$ cat config.mk
export PLATFORM = ihp-sg13g2
export DESIGN_NAME = hazard_ctrl
export DESIGN_NICKNAME = d
export VERILOG_FILES = /design/src/rtl/hazard_ctrl.sv
export SDC_FILE = /design/constraint.sdc
export NUM_CORES = 1
export LEC_CHECK = 0
export BUFFER_PORTS_ARGS = -buffer_cell sg13g2_buf_2
export CAP_MARGIN = 10
export CORE_ASPECT_RATIO = 1.25
export CORE_MARGIN = 20
export CORE_UTILIZATION = 46
export CTS_BUF_LIST = sg13g2_buf_4 sg13g2_buf_8
export DETAILED_ROUTE_END_ITERATION = 10
export GPL_TIMING_DRIVEN = 0
export PLACE_DENSITY = 0.72
export SLEW_MARGIN = 20
export SYNTH_ARGS = -nofsm -noshare
export SYNTH_HDL_FRONTEND = slang
export SYNTH_SLANG_ARGS = --single-unit
$ cat constraint.sdc
create_clock -name clk -period 1.6 [get_ports clk]
set_input_delay 0.08 -clock clk [delete_from_list [all_inputs] [get_ports clk]]
set_output_delay 0.08 -clock clk [all_outputs]
set_load 0.005 [all_outputs]
$ cat src/rtl/hazard_ctrl.sv
// hazard_ctrl
// ------------
// Stall/flush sequencer for the 5-stage integer core. It lives in ID next to
// the forwarding unit. It detects the hazards that forwarding cannot cover:
//   * load-use: a load in ID-EX whose destination the ID instruction reads
//   * branch operands compared in ID: an ALU writer still in ID-EX, or a load
//     in EX-MEM (an ALU result in EX-MEM is forwarded to ID and is not a hazard)
//   * the multi-cycle mult/div unit: any mult/div or mfhi/mflo arriving in ID
//     while the unit is busy
// From these it drives the PC and IF-ID write enables, ID-EX bubble insertion
// and the IF-ID flush. It also sequences the mult/div unit (start pulse,
// busy, done) and keeps a saturating count of stalled cycles.
//
// Ports
//   clk, rst_n                    clock (rising edge), async active-low reset
//   if_id_rs, if_id_rt            source registers of the ID instruction
//   if_id_uses_rt                 ID instruction reads rt
//   if_id_branch                  ID instruction is a branch compared in ID
//   if_id_md_op, if_id_is_div     ID instruction is mult (0) / div (1)
//   if_id_md_read                 ID instruction is mfhi/mflo
//   branch_taken                  branch in ID resolves taken
//   id_ex_dst, ex_mem_dst         destination registers in EX / MEM
//   id_ex_regwrite, ex_mem_regwrite  register write, active-low (0 = writes)
//   id_ex_memread, ex_mem_memread    stage holds a load
//   stall_cnt_clr                 synchronous clear of stall_cnt
//   pc_write, if_id_write         1 = update
//   id_ex_bubble                  1 = load NOP into ID-EX
//   if_id_flush                   1 = squash IF-ID
//   md_start, md_busy, md_done    mult/div sequencing
//   stall_cnt                     saturating stalled-cycle count
//
// Handshake with the mult/div unit: md_start is a single-cycle command, never
// issued in a stalled cycle. md_busy is high from the cycle after md_start for
// exactly LAT cycles; md_done marks the last of those cycles, and HI/LO are
// written at its closing edge. There is no back-pressure from the unit.

module hazard_ctrl #(
    parameter int MULT_LAT = 4,
    parameter int DIV_LAT  = 32,
    parameter int STALL_W  = 16
) (
    input  logic               clk,
    input  logic               rst_n,
    input  logic [4:0]         if_id_rs,
    input  logic [4:0]         if_id_rt,
    input  logic               if_id_uses_rt,
    input  logic               if_id_branch,
    input  logic               if_id_md_op,
    input  logic               if_id_is_div,
    input  logic               if_id_md_read,
    input  logic               branch_taken,
    input  logic [4:0]         id_ex_dst,
    input  logic [4:0]         ex_mem_dst,
    input  logic               id_ex_regwrite,
    input  logic               ex_mem_regwrite,
    input  logic               id_ex_memread,
    input  logic               ex_mem_memread,
    input  logic               stall_cnt_clr,
    output logic               pc_write,
    output logic               if_id_write,
    output logic               id_ex_bubble,
    output logic               if_id_flush,
    output logic               md_start,
    output logic               md_busy,
    output logic               md_done,
    output logic [STALL_W-1:0] stall_cnt
);

    typedef enum logic {
        IDLE = 1'b0,
        BUSY = 1'b1
    } md_state_t;

    localparam logic [5:0]         MULT_CNT = 6'(MULT_LAT);
    localparam logic [5:0]         DIV_CNT  = 6'(DIV_LAT);
    localparam logic [STALL_W-1:0] CNT_MAX  = '1;

    md_state_t  state_q, state_d;
    logic [5:0] cnt_q, cnt_d;

    logic id_ex_match, ex_mem_match;
    logic load_use, branch_haz, md_haz, stall;

    // Source match against a producing stage; regwrite is active-low and
    // register 0 never counts as a producer.
    always_comb begin
        id_ex_match  = (id_ex_dst != 5'd0) && !id_ex_regwrite &&
                       ((id_ex_dst == if_id_rs) ||
                        (if_id_uses_rt && (id_ex_dst == if_id_rt)));
        ex_mem_match = (ex_mem_dst != 5'd0) && !ex_mem_regwrite &&
                       ((ex_mem_dst == if_id_rs) ||
                        (if_id_uses_rt && (ex_mem_dst == if_id_rt)));
    end

    always_comb begin
        load_use   = id_ex_memread && id_ex_match;
        // Any ID-EX writer blocks a branch (ALU or load); from EX-MEM only a
        // load does, since ALU results there are forwarded into ID.
        branch_haz = if_id_branch &&
                     (id_ex_match || (ex_mem_memread && ex_mem_match));
        md_haz     = (state_q == BUSY) && (if_id_md_op || if_id_md_read);
        stall      = load_use || branch_haz || md_haz;
    end

    // While reset is held the pipeline is frozen with a bubble in ID-EX.
    always_comb begin
        pc_write     = rst_n && !stall;
        if_id_write  = rst_n && !stall;
        id_ex_bubble = !rst_n || stall;
        if_id_flush  = rst_n && branch_taken && !stall;
        md_busy      = (state_q == BUSY);
    end

    // Mult/div sequencer: next state and start/done outputs.
    always_comb begin
        state_d  = state_q;
        cnt_d    = cnt_q;
        md_start = 1'b0;
        md_done  = 1'b0;
        case (state_q)
            IDLE: begin
                if (rst_n && if_id_md_op && !stall) begin
                    md_start = 1'b1;
                    state_d  = BUSY;
                    cnt_d    = if_id_is_div ? DIV_CNT : MULT_CNT;
                end
            end
            BUSY: begin
                cnt_d = cnt_q - 6'd1;
                if (cnt_q == 6'd1) begin
                    md_done = 1'b1;
                    state_d = IDLE;
                end
            end
            default: begin
                state_d = IDLE;
                cnt_d   = 6'd0;
            end
        endcase
    end

    always_ff @(posedge clk or negedge rst_n) begin
        if (!rst_n) begin
            state_q <= IDLE;
            cnt_q   <= 6'd0;
        end else begin
            state_q <= state_d;
            cnt_q   <= cnt_d;
        end
    end

    // Clear takes priority; the clearing cycle itself is not counted.
    always_ff @(posedge clk or negedge rst_n) begin
        if (!rst_n) begin
            stall_cnt <= '0;
        end else if (stall_cnt_clr) begin
            stall_cnt <= '0;
        end else if (stall && (stall_cnt != CNT_MAX)) begin
            stall_cnt <= stall_cnt + 1'b1;
        end
    end

endmodule

$ cat ihp-sg13g2_excerpts/config.mk
# Some lines of ihp-sg13g2/config.mk
# A value set with ?= is a default, which the design's own settings replace.
export DONT_USE_CELLS += \
sg13g2_lgcp_1 \
sg13g2_sighold \
sg13g2_slgcp_1 \
sg13g2_dfrbp_2
export IO_PLACER_V ?= Metal2
export IO_PLACER_H ?= Metal3
export CORE_MARGIN ?= 17.5
export PLACE_DENSITY ?= 0.65
export MIN_ROUTING_LAYER    ?= Metal2
export MAX_ROUTING_LAYER    ?= Metal5
$ cat ihp-sg13g2_excerpts/tech.lef
# Some lines of ihp-sg13g2/lef/sg13g2_tech.lef
LAYER Metal1
  TYPE ROUTING ;
  DIRECTION HORIZONTAL ;
  PITCH 0.42 ;
  WIDTH 0.16 ;
END Metal1
LAYER Metal2
  TYPE ROUTING ;
  DIRECTION VERTICAL ;
  PITCH 0.48 ;
  WIDTH 0.20 ;
END Metal2
LAYER Metal3
  TYPE ROUTING ;
  DIRECTION HORIZONTAL ;
  PITCH 0.42 ;
  WIDTH 0.20 ;
END Metal3
LAYER Metal4
  TYPE ROUTING ;
  DIRECTION VERTICAL ;
  PITCH 0.48 ;
  WIDTH 0.20 ;
END Metal4
LAYER Metal5
  TYPE ROUTING ;
  DIRECTION HORIZONTAL ;
  PITCH 0.42 ;
  WIDTH 0.20 ;
END Metal5
# Some lines of ihp-sg13g2/lef/sg13g2_stdcell.lef
SITE CoreSite
  CLASS CORE ;
  SIZE 0.48 BY 3.78 ;
END CoreSite
$ cat ihp-sg13g2_excerpts/setRC.tcl
# Some lines of ihp-sg13g2/setRC.tcl
# Resistance in kohm and capacitance in pF, per um of wire. Final timing uses extracted values instead.
set_layer_rc -layer Metal2 -resistance 2.53519E-03 -capacitance 1.69121E-04
set_layer_rc -layer Metal3 -resistance 1.54329E-03 -capacitance 1.82832E-04
set_layer_rc -layer Metal4 -resistance 6.31424E-04 -capacitance 1.66454E-04
set_layer_rc -layer Metal5 -resistance 6.84051E-04 -capacitance 8.57431E-05
set_wire_rc -signal -resistance 2.07259E-03 -capacitance 1.73072E-04
set_wire_rc -clock -resistance 2.48603E-03 -capacitance 1.44812E-04
$ cat ihp-sg13g2_excerpts/cells.lib
/* An excerpt, not the whole library; the values are those that the flow read. It holds, for a
   selection of cell families, the type with the most instances after synthesis (run 1). Some cells
   of the worst setup path after synthesis (run 1) are included. Delay tables are given for some
   arcs of that path. Of an arc's conditions, only those that set its delay on the path are kept.
   Other cells, attributes and tables are omitted. */
/* ihp-sg13g2/lib/sg13g2_stdcell_typ_1p20V_25C.lib */
library (sg13g2_stdcell_typ_1p20V_25C) {
  delay_model : table_lookup;
  capacitive_load_unit (1,pf);
  leakage_power_unit : "1pW";
  time_unit : "1ns";
  voltage_unit : "1V";
  input_threshold_pct_fall : 50;
  input_threshold_pct_rise : 50;
  nom_temperature : 25;
  nom_voltage : 1.2;
  output_threshold_pct_fall : 50;
  output_threshold_pct_rise : 50;
  slew_lower_threshold_pct_fall : 20;
  slew_lower_threshold_pct_rise : 20;
  slew_upper_threshold_pct_fall : 80;
  slew_upper_threshold_pct_rise : 80;
  operating_conditions (sg13g2_stdcell_typ_1p20V_25C) {
    process : 1;
    temperature : 25;
    voltage : 1.2;
  }
  lu_table_template (TIMING_DELAY_7x7ds1) {
    variable_1 : input_net_transition;
    variable_2 : total_output_net_capacitance;
  }
  cell (sg13g2_dfrbpq_1) {
    area : 48.9888;
    cell_leakage_power : 510.516;
    pin (Q) {
      direction : "output";
      function : "IQ";
      max_capacitance : 0.3;
    }
    pin (CLK) {
      direction : "input";
      capacitance : 0.00276968;
    }
    pin (D) {
      direction : "input";
      capacitance : 0.00141962;
    }
    pin (RESET_B) {
      direction : "input";
      capacitance : 0.00508666;
    }
    ff (IQ,IQN) {
      clear : "RESET_B'";
      clocked_on : "CLK";
      next_state : "D";
    }
  }
  cell (sg13g2_mux2_1) {
    area : 18.144;
    pin (X) {
      direction : "output";
      function : "(!S*A0)+(S*A1)";
      max_capacitance : 0.3;
      timing () {
        related_pin : "S";
        timing_sense : negative_unate;
        timing_type : combinational;
        when : "(A0 * !A1)";
        cell_fall (TIMING_DELAY_7x7ds1) {
          index_1 ("0.0186, 0.0966, 0.174, 0.3294, 0.6408, 1.263, 2.5074");
          index_2 ("0.001, 0.0234, 0.039, 0.0648, 0.108, 0.18, 0.3");
          values ( \
            "0.138607, 0.204684, 0.240811, 0.299048, 0.395457, 0.555442, 0.821987", \
            "0.171992, 0.237997, 0.274246, 0.332492, 0.428918, 0.58914, 0.855724", \
            "0.193266, 0.259153, 0.295551, 0.353757, 0.450214, 0.610351, 0.876965", \
            "0.223782, 0.289763, 0.326061, 0.384371, 0.480781, 0.640974, 0.90745", \
            "0.268417, 0.334422, 0.370815, 0.429111, 0.525507, 0.685743, 0.952196", \
            "0.330238, 0.396961, 0.433315, 0.491585, 0.588106, 0.748273, 1.01484", \
            "0.412935, 0.481315, 0.517845, 0.576458, 0.672935, 0.833431, 1.0999" \
          );
        }
      }
    }
    pin (A0) {
      direction : "input";
      capacitance : 0.00278055;
    }
    pin (A1) {
      direction : "input";
      capacitance : 0.00288461;
    }
    pin (S) {
      direction : "input";
      capacitance : 0.00505031;
    }
  }
  cell (sg13g2_nor2_1) {
    area : 7.2576;
    cell_leakage_power : 82.9235;
    pin (Y) {
      direction : "output";
      function : "!(A+B)";
      max_capacitance : 0.3;
    }
    pin (A) {
      direction : "input";
      capacitance : 0.00304068;
    }
    pin (B) {
      direction : "input";
      capacitance : 0.00291906;
    }
  }
  cell (sg13g2_xor2_1) {
    area : 14.5152;
    cell_leakage_power : 184.817;
    pin (X) {
      direction : "output";
      function : "(A^B)";
      max_capacitance : 0.3;
      timing () {
        related_pin : "A";
        timing_sense : positive_unate;
        timing_type : combinational;
        when : "!B";
        cell_fall (TIMING_DELAY_7x7ds1) {
          index_1 ("0.0186, 0.0966, 0.174, 0.3294, 0.6408, 1.263, 2.5074");
          index_2 ("0.001, 0.0234, 0.039, 0.0648, 0.108, 0.18, 0.3");
          values ( \
            "0.0876569, 0.14919, 0.184604, 0.242274, 0.338195, 0.498148, 0.764441", \
            "0.116582, 0.179129, 0.214719, 0.272396, 0.368409, 0.528318, 0.794548", \
            "0.136023, 0.200303, 0.236138, 0.293985, 0.390034, 0.549977, 0.81617", \
            "0.163493, 0.231387, 0.267732, 0.325972, 0.422253, 0.582286, 0.848592", \
            "0.200369, 0.275194, 0.312101, 0.370525, 0.467085, 0.627113, 0.893646", \
            "0.24492, 0.331652, 0.371307, 0.431074, 0.527331, 0.686868, 0.953072", \
            "0.297372, 0.403567, 0.447461, 0.510673, 0.610219, 0.771022, 1.03849" \
          );
        }
      }
    }
    pin (A) {
      direction : "input";
      capacitance : 0.00574527;
    }
    pin (B) {
      direction : "input";
      capacitance : 0.00513561;
    }
  }
}
Use of the excerpt's cells after synthesis (run 1)
{ "synth_cell_usage": {"columns": ["cell_type", "n", "area_um2"], "rows": [
  ["dfrbpq_1", 23, 1126.7],
  ["nor2_1", 19, 137.9],
  ["xor2_1", 16, 232.2],
  ["mux2_1", 11, 199.6],
  ["other types (29)", 125, 1337.1],
  ["all cells", 194, 3033.6]
]} }

Cell delays on the worst setup path before layout (run 1)
OpenSTA, ideal clock, no wires.
{ "synth_launch": {"kind": "input port to flip-flop", "port_arrival_ns": 0.0800} }
{ "synth_path_arcs": {"columns": ["cell_type", "arc", "edge_in_out", "input_transition_ns", "output_load_pF", "arc_delay_ns"], "rows": [
  ["xor2_1", "A to X", "fall to fall", 0.0000, 0.0058, 0.0940],
  ["nor4_2", "A to Y", "fall to rise", 0.0523, 0.0032, 0.1353],
  ["a22oi_1", "B1 to Y", "rise to fall", 0.0921, 0.0025, 0.0704],
  ["or4_1", "B to X", "fall to fall", 0.0487, 0.0078, 0.2180],
  ["and3_1", "B to X", "fall to fall", 0.0575, 0.0084, 0.1033],
  ["buf_8", "A to X", "fall to fall", 0.0390, 0.0488, 0.0897],
  ["buf_16", "A to X", "fall to fall", 0.0342, 0.0352, 0.0767],
  ["nor3_2", "A to Y", "fall to rise", 0.0231, 0.0051, 0.0896],
  ["mux2_1", "S to X", "rise to fall", 0.0728, 0.0014, 0.1631]
]} }
{ "synth_capture": {"arrival_time_ns": 1.1200, "required_ns": 1.4782, "slack_ns": 0.3583} }

==> results.tsv, run 1 <==
metric	value	unit
cp.arrival	1.54	ns
gp_congestion	0.580	
cts_max_path_buffers	2	
diodes	0	
nNetsFinal	302	
place_area	3600	sq um
setup_tns	0	ns
wl_metal2	3.47	mm
rsz0062_at_grt	false	
vias	1554	
post-route-period-util	0.920	
hold_viol_final	0	
worst_slack	0.128	ns
critical-path-slowest-cell	nor3_1	
ios	56	
cts_tree	done	
cp.required	1.67	ns
synth_area_per_cell	15.6	sq um
utilization	0.592	
port_buffers	54	
hp-class	primary input to flip-flop	
design_area	3710	sq um
fmax	680	MHz
synth_top_area_share	0.371	
cts_buffers	5	
slew_headroom	0.831	
grt_pass1_vias	1508	
worstSetupPathType	flip-flop to flip-flop	
holdBufCountCts	0	
p_leak	0.178	uW
die_w	113	um
synth_nets	227	
root_buffer	buf_4	
syn_to_final_growth	22.1	%
crit_path_frequent_cell	nand4_1	
grt_overflow	0	
period_minus_slack	1.47	ns
path_cells	nand4_1, buf_1, nor3_1, nand4_1, or3_1, a21oi_1	
core-area	6260	sq um
rows	23	
wl_per_cell	23.3	um
r2r_cells	6	
antenna_left	0	
clk_pin_slew_worst_paths	0.04	ns
max_stage_delay	0.36	ns
metal3_length	2.73	mm
synth-seq-cells	23	
drv_cap	0	
n_fill_cell	351	
tap_cells	0	
dp.final_hpwl	5.14	mm
die_area	14700	sq um
final_common_cell	buf_2	
multi_input_comb_area	1720	sq um
power_density	461	nW/um^2
start_util	0.485	
ir_worst_vdd	0.00235	V
hold_depth	3	
drive_above_1_share	0.276	
clock_latency	0.19	ns
regArea	1130	sq um
end_kind	flip-flop	
clock_sinks	23	
synthesis.area	3030	sq um
post-place-ws	-0.0469	ns
postRouteWirelength	6.24	mm
crit_path_max_fanout	7	
status	completed	
synth.largest_area_cell	dfrbpq_1	
firstDrtPassIters	4	
grt_usage	0.0595	
grt_max_degree	9	
clock_skew	0.00616	ns
holdWs	0.110	ns
ys_types	33	
critPathLaunchType	flip-flop	
synth_cells	194	
die_y	131	um
final_cell_mix	buf_2, dfrbpq_1, buf_1	
grt_pass1_wl	9.81	mm
h-tree-depth	2	
drt_iter0_drc	67	
drv_fanout	0	
route.metal4.wl	42	um
setup_viol	0	
vias_per_cell	5.80	
ys_warn_count	1	
drc	0	
slew_violations	0	
worst_pin_slew	0.425	ns
synth_area_leaders	dfrbpq_1, xor2_1, mux2_1	
antenna_found_initial	0	
yosysSeqAreaShare	0.371	
==> cells in the mapped netlist <==
cell,number
a21o_1,1
a21oi_1,9
a221oi_1,1
a22oi_1,2
and2_1,4
and3_1,2
and4_1,3
and4_2,1
buf_1,7
buf_16,1
buf_4,1
buf_8,1
dfrbpq_1,23
inv_1,10
mux2_1,11
nand2_1,6
nand2b_1,9
nand3_1,7
nand3b_1,2
nand4_1,5
nor2_1,19
nor2b_1,9
nor3_1,7
nor3_2,4
nor4_1,5
nor4_2,5
o21ai_1,11
or2_1,2
or2_2,1
or3_1,3
or4_1,1
xnor2_1,5
xor2_1,16
==> logic make-up after synthesis <==
kind of cell | count (synthesis) | synth area share
mux | 11 | 0.0658
xor+xnor | 21 | 0.100
buf+inv | 20 | 0.0622
flops | 23 | 0.371
compound gates | 24 | 0.0759
simple gates | 95 | 0.324
==> layer usage <==
| metal | up-vias | share of wire | global-route usage |
|---|---|---|---|
| Metal1 | 844 | - | - |
| Metal2 | 697 | 0.56 | 0.154 |
| Metal5 | - | 0 | 0 |
| Metal4 | 0 | 0.0067 | 0 |
| Metal3 | 13 | 0.44 | 0.0908 |
==> stage by stage <==
step / cells / power, uW
final: 268 / 1710
after global routing: 268 / 1800
after CTS: 266 / 1720
after detailed placement: 259 / 1480
after global placement: 248 / 1450
after floorplan: 194 / 1320
==> flip-flops by register name, indices dropped and copies added, names as in the netlist <==
signal	flops
cnt_q	6
stall_cnt	16
md_busy	1
==> cell type report <==
cell class / count / area share
multi-input combinational: 151 / 0.464
sequential: 23 / 0.304
timing repair buffer: 68 / 0.160
buffer: 10 / 0.0362
clock buffer: 5 / 0.0196
inverter: 10 / 0.0147
clock inverter: 1 / 0.00147
==> worst max-delay path: cells and delay by family (launching register included) <==
kind                   cells  cell delay, ns
AO/OA/AOI/OAI              1            0.07
AND/OR/NAND/NOR            4            0.91
flip-flops                 1            0.24
buffers and inverters      1            0.13
==> worst paths after layout <==
check / to / start / slack, ns
setup / recovery: stall_cnt[11] / stall_cnt[0] / 0.13
hold / removal: cnt_q[5] / if_id_is_div / 0.11
setup reg to reg: stall_cnt[11] / stall_cnt[0] / 0.13
hold reg to reg: stall_cnt[12] / stall_cnt[12] / 0.30
max in group asynchronous: cnt_q[5] / rst_n / 1.07
min in group asynchronous: stall_cnt[7] / rst_n / 0.23
==> power by group <==
group	internal (uW)	switching (uW)
logic	265	222
clock network	117	126
registers	915	61.8
total	1300	410
==> what timing repair did <==
action,in CTS,in global routing
pin swaps,1,0
setup buffers,1,2
endpoints found under the setup margin,7,8
gates resized for setup,0,1
Note: power is estimated with default switching activity, not from simulation.
==> inputs of run 2 (changes only) <==
==> constraint.sdc (replaced) <==
create_clock -name clk -period 1.6 [get_ports clk]
set_input_delay 0.08 -clock clk [delete_from_list [all_inputs] [get_ports clk]]
set_output_delay 0.08 -clock clk [all_outputs]
set_load 0.05 [all_outputs]
==> run 2 against run 1 <==
Combinational power grew 15%. Worst hold slack gained 0.0015 ns. Power grew 4.0%. Core utilization grew 0.26 points. Final cell count grew 0.75%. Critical endpoint is now stall_cnt[13]. Largest power group unchanged.
==> results.tsv, run 2 (synthesis gave the netlist of run 1 again) <==
metric	value	unit	change
status	completed		
die_w	113	um	unchanged
port_buffers	54		unchanged
drive_above_1_share	0.278		+0.00166
route.metal4.wl	39	um	-7.1%
antenna_left	0		unchanged
path_cells	and4_1, nand4_1, buf_2, nor3_2, buf_4, buf_1, nor2_1, a221oi_1		
hp-class	primary input to flip-flop		
firstDrtPassIters	4		unchanged
finalPower	1780	uW	+4.0%
worst_pin_slew	0.431	ns	+0.00602 ns
cp.arrival	1.56	ns	+0.02 ns
worstSetupPathType	flip-flop to flip-flop		
setup_viol	0		unchanged
cts_max_path_buffers	2		unchanged
drv_cap	0		unchanged
clk_pin_slew_worst_paths	0.04	ns	about the same
h-tree-depth	2		unchanged
grt_max_degree	9		unchanged
grt_usage	0.0576		-0.00189
post-route-period-util	0.945		+0.0255
cp.required	1.65	ns	-0.02 ns
clock_sinks	23		unchanged
rows	23		unchanged
core-area	6260	sq um	unchanged
cts_resized	0		unchanged
syn_to_final_growth	22.7	%	
p_leak	0.175	uW	-1.9%
ir_worst_vdd	0.00294	V	+25%
tap_cells	0		unchanged
diodes	0		unchanged
ios	56		unchanged
vias_per_cell	5.64		-2.8%
critical-path-slowest-cell	dfrbpq_1		
metal3_length	2.73	mm	about the same
root_buffer	buf_4		
critPathLaunchType	flip-flop		
top_register	stall_cnt		
cts_buffers	5		unchanged
antenna_found_initial	0		unchanged
start_util	0.485		unchanged
vias	1522		-2.1%
clock_latency	0.19	ns	about the same
die_area	14700	sq um	unchanged
grt_pass1_vias	1522		+0.93%
die_y	131	um	unchanged
clock_skew	0.00223	ns	-0.00392 ns
wl_metal2	3.46	mm	-0.23%
drt_iter0_drc	79		+18%
gp_congestion	0.578		-0.36%
final_cells	270		+0.75%
drc	0		unchanged
grt_pass1_wl	9.39	mm	-4.3%
final_common_cell	buf_2		
cts_tree	done		
slew_violations	0		unchanged
wl_per_cell	23.1	um	-0.93%
slew_headroom	0.828		-0.00240
hold_viol_final	0		unchanged
n_fill_cell	368		+4.8%
largest_reg_flops	16		unchanged
crit_path_max_fanout	8		+1
max_stage_delay	0.25	ns	-0.11 ns
period_minus_slack	1.51	ns	+0.0407 ns
grt_overflow	0		unchanged
holdBufCountCts	0		unchanged
utilization	0.594		+0.00261
dp.final_hpwl	5.05	mm	-1.7%
dpl.cell_count	259		unchanged
power_density	477	nW/um^2	+3.6%
final_cell_mix	buf_2, dfrbpq_1, buf_1		
end_kind	flip-flop		
postRouteWirelength	6.23	mm	-0.19%
highest_layer	Metal4		
nNetsFinal	304		+0.66%
drv_fanout	0		unchanged
fmax	661	MHz	-2.7%
-- run 2: changes by cell type in the layout (fill, tap and decap cells not counted) --
cell | previous run | this run
buf_1 | 20 | 22
inv_1 | 11 | 10
inv_2 | 0 | 1
-- run 2: worst max-delay path: cells and delay by family (launching register included) --
| family | cells | cell delay, ns |
|---|---|---|
| AO/OA/AOI/OAI | 1 | 0.13 |
| flip-flops | 1 | 0.25 |
| buffers and inverters | 3 | 0.45 |
| AND/OR/NAND/NOR | 4 | 0.55 |
-- run 2: final timing paths --
path | from | endpoint | slack (ns) | cells after the start
max | stall_cnt[9] | stall_cnt[13] | 0.09 | 8
min reg2reg | cnt_q[3] | cnt_q[3] | 0.31 | 1
max reg2reg | stall_cnt[9] | stall_cnt[13] | 0.09 | 8
min | if_id_is_div | cnt_q[5] | 0.11 | 3
min in group asynchronous | rst_n | md_busy | 0.23 | 2
max in group asynchronous | rst_n | stall_cnt[15] | 1.08 | 3
-- run 2: through the flow --
step | setup TNS [ns] | hold slack [ns] | area, sq um | worst slack, ns
6_report | 0 | 0.112 | 3720 | 0.0876
5_1_grt | -0.00588 | 0.0949 | 3720 | -0.00588
4_1_cts | 0 | 0.103 | 3680 | 0.00178
2_1_floorplan | 0 | 0.177 | 3040 | 0.0403
3_3_place_gp | 0 | 0.290 | 3530 | 0.157
3_5_place_dp | -0.00932 | 0.295 | 3610 | -0.00643
-- run 2: where the power goes --
part,internal [uW],switching (uW)
sequential,915,60.3
combinational,267,293
clock,117,124
-- run 2: layout make-up --
cell class	count	area [sq um]	share of cell area
multi-input combinational	151	1720	0.462
sequential	23	1130	0.303
timing repair buffer	70	608	0.163
buffer	10	134	0.0361
clock buffer	5	72.6	0.0195
inverter	10	56.2	0.0151
clock inverter	1	5.44	0.00146
-- run 2: what timing repair did --
item | 4_1_cts | 5_1_grt
pin swaps | 1 | 0
setup endpoints to repair | 3 | 8
setup buffers | 0 | 5
-- run 2: per-layer routing --
metal / GRT usage / vias to the layer above
Metal1: - / 851
Metal2: 0.146 / 659
Metal3: 0.0903 / 12
Metal4: 0 / 0
Metal5: 0 / -
==> inputs of run 3 (changes only) <==
- CORE_ASPECT_RATIO: 1.25 -> 1.2
==> run 3 against run 2 <==
Final area decreased by 0.39%. Clock power is essentially flat. Core utilization grew 0.85 points. Worst setup slack better by 0.053 ns. Worst hold slack worse by 0.014 ns. Die area about the same. Register-to-register slack better by 0.05 ns. Count of clock-buffer cells in the layout unchanged. Global-route usage is 0.44 points higher. Largest cell class unchanged.
==> results.tsv, run 3 (synthesis gave the netlist of run 1 again) <==
metric	value	unit	change
status	completed		
ir_worst_vdd	0.00957	V	+230%
grt_usage	0.0620		+0.00442
crit_path_max_fanout	8		unchanged
cts_tree	done		
nNetsFinal	302		-0.66%
drv_fanout	0		unchanged
gp_congestion	0.588		+1.8%
die_w	114	um	+1.3%
grt_pass1_vias	1615		+6.1%
hold_viol_final	0		unchanged
cts_resized	0		unchanged
final_common_cell	buf_2		
critical-path-slowest-cell	dfrbpq_1		
post-route-period-util	0.912		-0.0331
rsz0062_at_grt	false		
r2r_slack	0.14	ns	+0.05 ns
utilization	0.603		+0.00852
worstReg2RegStart	stall_cnt[9]		
antenna_found_initial	0		unchanged
postRouteWirelength	6.28	mm	+0.75%
grt_max_degree	9		unchanged
largest_reg_flops	16		unchanged
slew_headroom	0.836		+0.00759
clock_skew	0.00300	ns	+0.000761 ns
highest_layer	Metal4		
core-area	6150	sq um	-1.8%
grt_pass1_wl	9.91	mm	+5.5%
root_buffer	buf_4		
power_density	480	nW/um^2	+0.59%
cp.required	1.66	ns	about the same
cts_max_path_buffers	2		unchanged
worstSetupPathType	flip-flop to flip-flop		
start_util	0.494		+0.00887
dp.final_hpwl	5.09	mm	+0.74%
drc	0		unchanged
ios	56		unchanged
dpl.cell_count	259		unchanged
cts_buffers	5		unchanged
vias_per_cell	5.71		+1.2%
end_kind	flip-flop		
grt_overflow	0		unchanged
startpoint	stall_cnt[9]		
final_cells	268		-0.74%
max_stage_delay	0.25	ns	about the same
setup_viol	0		unchanged
port_buffers	54		unchanged
route.metal4.wl	88	um	+130%
rows	22		-4.3%
vias	1529		+0.46%
clock_latency	0.19	ns	about the same
syn_to_final_growth	22.2	%	
clock_sinks	23		unchanged
final_cell_mix	buf_2, dfrbpq_1, buf_1		
wl_per_cell	23.4	um	+1.5%
die_y	129	um	-1.4%
h-tree-depth	2		unchanged
tap_cells	0		unchanged
antenna_left	0		unchanged
hold_depth	3		unchanged
setup_tns	0	ns	unchanged
cp-endpoint	stall_cnt[13]		
fmax	685	MHz	+3.6%
r2r-end	stall_cnt[13]		
metal3_length	2.90	mm	+6.1%
path_cells	and4_1, nand4_1, nor3_2, buf_4, buf_1, nor2_1, a221oi_1		
wl_metal2	3.29	mm	-4.9%
firstDrtPassIters	4		unchanged
r2r_cells	7		-1
die_area	14700	sq um	about the same
drt_iter0_drc	72		-8.9%
hp-class	primary input to flip-flop		
slew_violations	0		unchanged
period_minus_slack	1.46	ns	-0.0529 ns
drive_above_1_share	0.280		+0.00207
cp.arrival	1.52	ns	-0.04 ns
post-place-ws	-0.0147	ns	-0.00831 ns
clk_pin_slew_worst_paths	0.04	ns	about the same
top_register	stall_cnt		
worst_slack	0.140	ns	+0.0529 ns
diodes	0		unchanged
worst_pin_slew	0.412	ns	-0.0190 ns
p_leak	0.169	uW	-3.3%
critPathLaunchType	flip-flop		
drv_cap	0		unchanged
[run 3: worst min-delay path by stage]
stage                 start        to  slack, ns
6_report       if_id_is_div  cnt_q[5]        0.1
5_1_grt        if_id_is_div  cnt_q[5]       0.10
4_1_cts        if_id_is_div  cnt_q[5]       0.08
3_5_place_dp       cnt_q[3]  cnt_q[3]       0.29
3_3_place_gp       cnt_q[3]  cnt_q[3]       0.29
2_1_floorplan         rst_n  cnt_q[0]       0.18
[run 3: repair_timing]
item                                    4_1_cts  5_1_grt
setup buffers                                 1        2
pin swaps                                     1        0
hold buffers                                  0        0
endpoints found under the setup margin        4        9
[run 3: metal layers]
metal,vias to the layer above,GRT usage
Metal1,840,-
Metal2,673,0.152
Metal3,16,0.102
Metal4,0,0
Metal5,-,0
[run 3: through the flow]
stage	total power (uW)	hold WS [ns]	instance area [sq um]
after floorplan	1390	0.177	3040
after global routing	1870	0.100	3710
final	1780	0.0975	3710
after detailed placement	1550	0.292	3610
after CTS	1790	0.0848	3690
after global placement	1520	0.287	3530
[run 3: layout make-up]
class	instances	area, sq um
buffer	10	134
multi-input combinational	151	1720
sequential	23	1130
inverter	10	56.2
clock buffer	5	72.6
timing repair buffer	68	593
fill	351	2440
clock inverter	1	5.44
[run 3: critical path, delay by kind of cell (launching register included)]
family / cells / cell delay (ns)
simple gates: 4 / 0.63
buf+inv: 2 / 0.32
compound gates: 1 / 0.13
flops: 1 / 0.25
[run 3: power by group]
part	internal, uW	switching, uW	total, uW
Clock	117	124	241
Sequential	915	60.4	975
Combinational	268	296	564
